<file path="config.mk">
export PLATFORM = ihp-sg13g2
export DESIGN_NAME = phase_sequencer
export DESIGN_NICKNAME = d
export VERILOG_FILES = /design/src/rtl/phase_sequencer.sv
export SDC_FILE = /design/constraint.sdc
export NUM_CORES = 1
export LEC_CHECK = 0
export BUFFER_PORTS_ARGS = -buffer_cell sg13g2_buf_2
export CAP_MARGIN = 10
export CORE_UTILIZATION = 61
export DETAILED_ROUTE_END_ITERATION = 8
export PLACE_DENSITY = 0.92
export SYNTH_ARGS = -nofsm -noshare
export SYNTH_HDL_FRONTEND = slang
export SYNTH_SLANG_ARGS = --single-unit
</file>
<file path="constraint.sdc">
create_clock -name clk -period 2.4 [get_ports clk]
set_input_delay 0.48 -clock clk [delete_from_list [all_inputs] [get_ports clk]]
set_output_delay 0.48 -clock clk [all_outputs]
set_load 0.005 [all_outputs]
</file>
<file path="src/rtl/phase_sequencer.sv">
// rtl/phase_sequencer.sv - one-hot F/R/X/M/W instruction-cycle sequencer
// Outputs decode registered state only; memory waits are bounded by MEM_TIMEOUT.
module phase_sequencer #(
  parameter int unsigned MEM_TIMEOUT = 255
) (
  input  logic        clk,
  input  logic        n_rst,
  input  logic        run,
  input  logic        halt_req,
  input  logic        imem_ack,
  input  logic        mem_op,
  input  logic        dmem_ack,
  output logic [4:0]  phase,
  output logic        imem_req,
  output logic        dmem_req,
  output logic        busy,
  output logic        halted,
  output logic        bus_err,
  output logic [4:0]  err_phase,
  output logic [31:0] retired
);

  typedef enum logic [2:0] {
    S_IDLE,
    S_F,
    S_R,
    S_X,
    S_M,
    S_W,
    S_HALT,
    S_ERR
  } state_t;

  localparam logic [15:0] WAIT_LAST = 16'(MEM_TIMEOUT - 1);

  state_t      state_q, state_d;
  logic [15:0] wcnt_q, wcnt_d;
  logic        mem_pend_q, mem_pend_d;
  logic [4:0]  err_phase_q, err_phase_d;
  logic        retire;

  always_ff @(posedge clk) begin
    if (!n_rst) begin
      state_q     <= S_IDLE;
      wcnt_q      <= 16'd0;
      mem_pend_q  <= 1'b0;
      err_phase_q <= 5'd0;
      retired     <= 32'd0;
    end else begin
      state_q     <= state_d;
      wcnt_q      <= wcnt_d;
      mem_pend_q  <= mem_pend_d;
      err_phase_q <= err_phase_d;
      if (retire) begin
        retired <= retired + 32'd1;
      end
    end
  end

  // Ack is tested before the timeout so an ack on the last allowed cycle still advances.
  always_comb begin
    state_d     = state_q;
    wcnt_d      = wcnt_q;
    mem_pend_d  = mem_pend_q;
    err_phase_d = err_phase_q;
    retire      = 1'b0;
    case (state_q)
      S_IDLE, S_HALT: begin
        if (run) begin
          state_d = S_F;
          wcnt_d  = 16'd0;
        end
      end
      S_F: begin
        if (imem_ack) begin
          state_d = S_R;
        end else if (wcnt_q == WAIT_LAST) begin
          state_d     = S_ERR;
          err_phase_d = 5'b00001;
        end else begin
          wcnt_d = wcnt_q + 16'd1;
        end
      end
      S_R: begin
        state_d = S_X;
      end
      S_X: begin
        state_d    = S_M;
        mem_pend_d = mem_op;
        wcnt_d     = 16'd0;
      end
      S_M: begin
        if (!mem_pend_q || dmem_ack) begin
          state_d = S_W;
        end else if (wcnt_q == WAIT_LAST) begin
          state_d     = S_ERR;
          err_phase_d = 5'b01000;
        end else begin
          wcnt_d = wcnt_q + 16'd1;
        end
      end
      S_W: begin
        retire  = 1'b1;
        wcnt_d  = 16'd0;
        state_d = halt_req ? S_HALT : S_F;
      end
      S_ERR: begin
        state_d = S_ERR;
      end
      default: begin
        state_d = S_IDLE;
      end
    endcase
  end

  always_comb begin
    phase = 5'd0;
    case (state_q)
      S_F:     phase = 5'b00001;
      S_R:     phase = 5'b00010;
      S_X:     phase = 5'b00100;
      S_M:     phase = 5'b01000;
      S_W:     phase = 5'b10000;
      default: phase = 5'd0;
    endcase
  end

  assign imem_req  = (state_q == S_F);
  assign dmem_req  = (state_q == S_M) && mem_pend_q;
  assign busy      = |phase;
  assign halted    = (state_q == S_HALT);
  assign bus_err   = (state_q == S_ERR);
  assign err_phase = err_phase_q;

endmodule
</file>
-- After elaboration in Yosys (flattened, before gate mapping)
Index checks and enable logic that the tools add are counted.
Widths: inputs -> output; s select.
- add/sub/neg operators: 2
- equal/unequal tests: 13
- mux-type cells: 18
- reductions and logical operators: 11
- operators by type and width (cell ; number):
    $mux 16 ; 4
    $pmux 16 s4 ; 1
    $add 32x1->32 const B ; 1
    $pmux 5 s5 ; 1
    $pmux 3 s7 ; 1
    $mux 5 ; 4
    $add 16x1->16 const B ; 1
    $eq 16x8->1 const B ; 1
    $mux 3 ; 5
    $eq 3x3->1 const B ; 4
    $pmux 5 s2 ; 1
    $ne 2x2->1 const B ; 4
    $eq 3x2->1 const B ; 2
    $reduce_and 5->1 ; 1
    $reduce_or 5->1 ; 1
    $reduce_and 4->1 ; 1
    $reduce_bool 4->1 ; 1
    $reduce_or 2->1 ; 2
    $eq 3x1->1 const B ; 1
    $logic_not 3->1 ; 1
    $ne 2x1->1 const B ; 1
    $reduce_bool 2->1 ; 1
    $logic_and 1x1->1 ; 1
    $logic_not 1->1 ; 1
    other kinds (2) ; 2
- register bits after elaboration: 57
- input bits: 7
- output and inout bits: 47
- word-level logic and storage cells: 49

-- Depth between registers and ports, before layout
Gate-level depths: netlist of the first run.
- word-level depth: 4
- gate-level depth with buffers: 8
- gate-level depth less buffers: 6

-- Least setup slack after synthesis of the first run
Ideal clock, no wire load.
- path type: register to register
- from: register state_q[1]
- to: register retired[21]
- arrival: 1256 ps
- slack: 1022 ps
- stages on the path, launching flop included: 9
- path through: dfrbpq_1 buf_4 nand3b_1 buf_4 or4_1 nor4_2 nand4_1 xor2_1 nor2_1
- cells in the longest elaborated chain, start to end: 2
- ends and longest elaborated chain (item ; line ; RTL):
    start, declared ; 36 ; state_t state_q, state_d;
    start signal, assigned ; 50 ; state_q <= state_d;
    $eq 3x3->1 ; 67 ; case (state_q)
    $mux 1 ; 67 ;
    end signal, assigned ; 55 ; retired <= retired + 32'd1;
    end, declared ; 20 ; output logic [31:0] retired
Every way passes these cells.
A chain may end at the register's enable or synchronous reset.

-- Worst setup path in the final report of the first run
- from: register state_q[1]
- to: register wcnt_q[15]
- cells in the longest elaborated chain, start to end: 4
- elaborated cells between the ends (all ways): 14
- ends and longest elaborated chain (item ; line ; RTL):
    $eq 3x3->1 (tied with other cells) ; 67 ;
    $reduce_or 2->1, on equally long branches ; - ;
    $reduce_bool 4->1 (no source line) or $ne 2x2->1 (tied branches) ; - ;
    $reduce_and 4->1 (no source line) ; - ;
    end signal, assigned ; 51 ; wcnt_q <= wcnt_d;
    end, declared ; 37 ; logic [15:0] wcnt_q, wcnt_d;
Parallel ways exist; a longest one is shown, timed or not.

==> flow_summary.ini, run 1 <==
[status]
status = complete, no violations

[drt]
drt-initial-drc-count = 248
routed_via_density = 5.82
drtAntennaViolNets = 0
first_pass_iters = 5
drc = 0
vias = 2672
post_drt_wl_per_cell_um = 21.6
wirelength_um = 9910

[power]
power.density_nw_per_um2 = 255
irDropWorstVdd_uv = 3160
swShare_pct = 15.3
power_mw = 1.64
clock_power_share_pct = 19.6
power_leakage_nw = 161
combPwrFrac_pct = 5.8
internal-power_mw = 1.39
seq_power_share_pct = 74.6
switchingPower_mw = 0.251

[critical_path]
cp.arrival_ns = 1.89
rrSetupSlack_ns = 0.62
reg2reg_to = wcnt_q[15]
cpPeakStageDelay_ns = 0.23
cp.required_ns = 2.51
r2r_cells = 10
path_class = reg2reg
cp_cell_sequence = buf_1 > buf_1 > nor2b_1 > nand3_1 > nand3_1 > nand4_1 > buf_1 > buf_1 > or3_1 > a21oi_1
worstReg2RegStart = state_q[1]
crit_top_cell = buf_1
end_kind = flop
startpoint_type = flop
cp_max_fo = 7
path_buf_inv = 4
crit_slowest_cell = dfrbpq_1
path_delay_family = simple AND/OR/NAND/NOR gates

[yosys]
synth.top_cell.area_share_pct = 48.2
synth_cells = 347
netlist.top_cell.by_area = dfrbpq_1
netlist_area_um2 = 5490
ys_ff_latch = 54
synth_cell_type_count = 30
seq_area_frac_synth_pct = 48.2
ys_top_cells_by_area = dfrbpq_1, nor2_1, xnor2_1
synth_warnings = 1
avgSynthCellArea_um2 = 15.8

[floorplan]
io_pins = 54
fp.dieW_um = 130
core-area_um2 = 8580
fp.dieH_um = 130
rows = 24
start_util_pct = 64.0
die_area_um2 = 16900
tap_cells = 0

[place]
place_area_um2 = 6300
hpwl_um = 7940
post-place-ws_ns = 0.677
port_buffers = 50
place_congestion = 0.508

[layout]
drive_gt1_share_pct = 13.9
multiInputGateArea_um2 = 2590
area_growth_pct = 17.3
final.fill_count = 386
final_area_um2 = 6440
final_nets = 466
diodes = 0
ff_latch_area_um2 = 2650

[global_routing]
overflow = 0
grt_pass1_vias = 2618
grtUsagemetal2_pct = 23.1
grt_usage_pct = 8.31
antenna_found_initial = 0
metal4_usage_pct = 0.193
grt_pass1_wl_um = 16300
busiest_layer = Metal2
grt_max_degree = 9
metal3_usage_pct = 11.5

[worst_hold_path]
min_from = err_phase[0]
hp-class = reg2reg
min_to = err_phase[0]
min_path_cells = 2

[clock_network]
clkSinkCount = 54
cts.clk_slew.worst_paths_ns = 0.05
cts-buffers-inserted = 9
post_cts_resize_count = 0
h-tree-depth = 3
cts_root_buf = buf_4
cts_setup_buffers = 0
clk_path_buf_depth = 2
hold_buffers = 0
tritoncts = built
insertion_delay_ns = 0.23

[timing]
setup-tns-final_ns = 0
final_max_slew_viol_count = 0
period_needed_ns = 1.78
worst_clock_skew_ns = 0.00534
setup_ws_ns = 0.617
fmax_mhz = 561
finalCritPeriodShare_pct = 74.3
setup_viol = 0
rsz0062_at_grt = false
drv_fanout = 0
max_slew.worst_pin.slew_ns = 0.416
max_slew_margin_pct = 83.4
final-hold-violation-count = 0

[flow_run]
max_cap_violations = 0
[cell families (layout without fill, tap and decap cells)]
logic type	after synthesis	after routing	synth area share, %
other	2	57	0.264
buffers and inverters	35	92	4.43
XOR/XNOR	32	32	8.46
AO/OA/AOI/OAI	52	52	9.19
AND/OR/NAND/NOR	172	172	29.5
flip-flops	54	54	48.2
[power by group through the flow]
stage / sequential (mW) / clock [mW] / combinational [mW]
global route: 1.22 / 0.365 / 0.107
CTS: 1.22 / 0.334 / 0.0921
detailed placement: 1.24 / 0 / 0.0914
finish: 1.22 / 0.322 / 0.0952
floorplan: 1.24 / 0 / 0.0686
global placement: 1.24 / 0 / 0.0904
[per-layer routing]
layer,vias up,wire (µm)
Metal1,1398,-
Metal4,4,357
Metal3,85,3800
Metal5,-,35
Metal2,1185,5720
[cell usage after synthesis]
cell type,instances
and2_1,10
nor3_1,15
nor4_2,4
or4_1,4
nand3b_1,4
and3_1,2
a21oi_1,25
buf_2,2
o21ai_1,20
xor2_1,16
nand4_1,15
nand2_1,22
a221oi_1,4
and4_1,3
nor2b_1,7
nor2_1,48
tiehi,1
or3_1,8
a21o_1,3
buf_1,15
dfrbpq_1,54
tielo,1
nor3_2,1
buf_4,2
inv_1,16
or2_1,2
xnor2_1,16
nand3_1,15
nor4_1,6
nand2b_1,6
[worst min-delay path, stage by stage, from the launching register on]
cell and delay (ns):
dfrbpq_1 0.19, a21oi_1 0.07, nor2_1 0.03
[state kept, by name, summed over array words and instances, names as in the netlist]
register and cells:
wcnt_q 16, state_q 3, mem_pend_q 1, retired 32
err_phase 2
[layout make-up]
class,count,share of cell area (%)
Sequential cell,54,41.1
Multi-Input combinational cell,256,40.2
Timing Repair Buffer,65,8.74
Tie cell,57,6.43
Clock buffer,9,2.03
Inverter,16,1.35
Clock inverter,2,0.169
[layout by cell type (no fill, tap or decap), types with 3 or more instances in the layout]
master    instances
o21ai_1          20
xor2_1           16
a221oi_1          4
nor2b_1           7
nand4_1          15
nand3b_1          4
nor4_1            6
inv_1            18
buf_2            50
or3_1             8
tiehi            54
buf_4             9
buf_1            15
a21o_1            3
or4_1             4
nand3_1          15
nor2_1           48
nor3_1           15
dfrbpq_1         54
nor4_2            4
and2_1           10
nand2_1          22
nand2b_1          6
tielo             3
a21oi_1          25
xnor2_1          16
and4_1            3
[stage by stage]
stage,util (%),std cells,hold slack [ns]
final,75.0,459,0.312
after detailed placement,73.4,448,0.300
after floorplan,-,402,0.285
after CTS,75.0,459,0.313
after global routing,75.0,459,0.337
after global placement,73.4,448,0.289
[worst max-delay path by stage]
| stage | endpoint | depth (start not counted) | slack (ns) | from |
|---|---|---|---|---|
| after floorplan | retired[21] | 8 | 1.02 | state_q[1] |
| after global placement | wcnt_q[3] | 10 | 0.73 | state_q[1] |
| after detailed placement | wcnt_q[15] | 10 | 0.68 | state_q[1] |
| after CTS | wcnt_q[15] | 10 | 0.66 | state_q[1] |
| after global routing | wcnt_q[15] | 10 | 0.42 | state_q[1] |
| final | wcnt_q[15] | 10 | 0.62 | state_q[1] |
Note: power is estimated with default switching activity, not from simulation.
==> run 2: changes to the inputs <==
ABC_AREA = 1   (was unset)
CORE_UTILIZATION = 51   (was 61)
PLACE_DENSITY = 0.83   (was 0.92)
clock period = 1.5 ns   (was 2.4 ns; I/O delays follow)
==> run 2 against run 1 <==
The run now ends with setup timing unresolved. Largest power group unchanged. Clock power rose by 66%. Largest cell class unchanged. Via count is 5.0% higher. Die area up 8.3%. Critical endpoint is now retired[31]. First-iteration DRC count decreased by 6.5%. Critical path depth is 6 higher. Cell count grew 16%. Highest routed layer unchanged.
==> flow_summary.ini, run 2 <==
[clock_network]
h-tree-depth = 3
cts.clk_slew.worst_paths_ns = 0.05
clk_path_buf_depth = 2
clkSinkCount = 54
cts_root_buf = buf_4
tritoncts = built
cts-buffers-inserted = 9
insertion_delay_ns = 0.23

[layout]
regMostFlops = retired
drive_gt1_share_pct = 25.6
ff_latch_area_um2 = 2660
largest_registers = retired (32), wcnt_q (16), state_q (3)
final_nets = 539
layout_commonest_cell = buf_1
mostFrequentLayoutCells = buf_1, buf_2, nor2_1
diodes = 0
final.fill_count = 481
multiInputGateArea_um2 = 2280
largest_reg_flops = 32
area_growth_pct = 33.1

[power]
power.density_nw_per_um2 = 475
power_mw = 3.23
switchingPower_mw = 0.728
internal-power_mw = 2.50
irDropWorstVdd_uv = 6480
combPwrFrac_pct = 20.3
seq_power_share_pct = 63.2
swShare_pct = 22.5
clock_power_share_pct = 16.5
power_leakage_nw = 218

[drt]
post_drt_wl_per_cell_um = 19.8
drtAntennaViolNets = 0
wirelength_metal2_um = 5890
routed_via_density = 5.27
wirelength_um = 10600
wl_metal4_um = 691
drt-initial-drc-count = 232
drc = 0
vias = 2805
dr_wl_metal3_um = 3930
first_pass_iters = 4

[yosys]
synth_cell_type_count = 28
ys_top_cells_by_count = nor2_1, dfrbpq_1, inv_1
ys_top_cells_by_area = dfrbpq_1, nor2_1, nor3_1
ys_ff_latch = 54
synth.top_cell.area_share_pct = 51.7
synth_cells = 355
seq_area_frac_synth_pct = 51.7
ys.flop_type = dfrbpq_1
synth_warnings = 1
netlist_area_um2 = 5110
netlist.top_cell.by_area = dfrbpq_1
yosysMostFrequentCell = nor2_1
avgSynthCellArea_um2 = 14.4

[timing]
max_slew.worst_pin.slew_ns = 0.227
whs_ns = 0.235
drv_fanout = 0
final_max_slew_viol_count = 0
max_slew_margin_pct = 91.0
finalCritPeriodShare_pct = 100
setup_viol = 1
period_needed_ns = 1.50
worst_clock_skew_ns = 0.00473
final-hold-violation-count = 0
fmax_mhz = 665
setup_ws_ns = -0.00457
rsz0062_at_grt = true

[global_routing]
grt_pass1_vias = 2645
overflow = 0
grt_usage_pct = 7.54
grt_max_degree = 9
antenna_found_initial = 0
grt_pass1_wl_um = 15800

[place]
post-place-ws_ns = -0.0247
port_buffers = 50
place_congestion = 0.436
hpwl_um = 7990

[critical_path]
cp.arrival_ns = 1.61
crit_slowest_cell = dfrbpq_2
end_kind = flop
cp_cell_sequence = inv_4 > nand3_1 > buf_1 > inv_1 > nand2_1 > nor3_2 > nand2_2 > nor2b_2 > nand2_2 > nor2b_2 > nand2_2 > nor2b_2 > nand2_2 > inv_2 > o21ai_1 > a21oi_1
cp_max_fo = 3
crit_top_cell = nand2_2
cpPeakStageDelay_ns = 0.20
startpoint_type = flop
cp.required_ns = 1.60
path_class = reg2reg

[status]
status = complete, but fails checks
violations = setup timing

[floorplan]
tap_cells = 0
start_util_pct = 52.1
fp.dieH_um = 135
core-area_um2 = 9810
die_area_um2 = 18300
fp.dieW_um = 135
io_pins = 54
rows = 26

[worst_hold_path]
hp-class = in2reg

[flow_run]
max_cap_violations = 0
run 2: changes by cell type after synthesis, moves of 9 or more:
cell / before / now
inv_1: 16 / 50
nor3_1: 15 / 47
nand2_1: 22 / 42
nor2_1: 48 / 64
a21oi_1: 25 / 10
xor2_1: 16 / 1
xnor2_1: 16 / 2
nand3_1: 15 / 5
and2_1: 10 / 1
run 2: final cells by class:
type	count	share of cell area, %
Clock inverter	2	0.160
Inverter	51	4.42
Clock buffer	9	1.92
Sequential cell	54	39.0
Tie cell	57	6.08
Multi-Input combinational cell	236	33.5
Timing Repair Buffer	123	14.9
run 2: power by group through the flow:
stage / Combinational, mW / Sequential (mW) / Clock (mW)
floorplan: 0.341 / 2.07 / 0
global placement: 0.575 / 2.06 / 0
detailed placement: 0.586 / 2.07 / 0
CTS: 0.593 / 2.04 / 0.545
global route: 0.739 / 2.04 / 0.595
finish: 0.658 / 2.04 / 0.533
run 2: routing by layer:
layer / up-vias / track usage (%) / share of wire [%]
Metal3: 115 / 10.5 / 37
Metal5: - / 0 / 0.36
Metal4: 3 / 0 / 6.5
Metal1: 1498 / - / -
Metal2: 1189 / 20.8 / 56
run 2: final timing paths:
| path | from | cells after the start | endpoint | slack, ns |
|---|---|---|---|---|
| worst max-delay path | state_q[1] | 16 | retired[31] | -0.005 |
| worst min-delay path | mem_op | 3 | mem_pend_q | 0.24 |
| worst max register to register | state_q[1] | 16 | retired[31] | -0.005 |
| worst min register to register | retired[22] | 2 | retired[22] | 0.31 |
run 2: worst max-delay path: cells and delay by family, from the launching register on:
family,cells,cell delay (ns)
simple gates,10,0.83
flops,1,0.20
compound gates,2,0.14
buf+inv,4,0.22
run 2: per-stage QoR:
step                      instance area, µm²  TNS (ns)  utilization, %  cells
after floorplan                         5510         0               -    410
after global placement                  6290         0            64.1    503
after detailed placement                6290   -0.0345            64.1    503
after CTS                               6480   -0.0238            66.1    518
after global routing                    6810     -1.27            69.4    532
final                                   6810  -0.00457            69.4    532
run 2: timing repair:
action / 4_1_cts / 5_1_grt
setup buffers: 4 / 16
hold buffers: 0 / 0
pin swaps: 5 / 16
endpoints found under the setup margin: 9 / 32
gates resized for setup: 6 / 54
run 2: logic make-up (layout without fill, tap and decap cells):
family / after synthesis / after routing / synth area share, %
AO/OA/AOI/OAI: 33 / 33 / 6.56
XOR/XNOR: 3 / 3 / 0.851
buffers and inverters: 63 / 185 / 7.38
flip-flops: 54 / 54 / 51.7
other: 2 / 57 / 0.284
AND/OR/NAND/NOR: 200 / 200 / 33.2
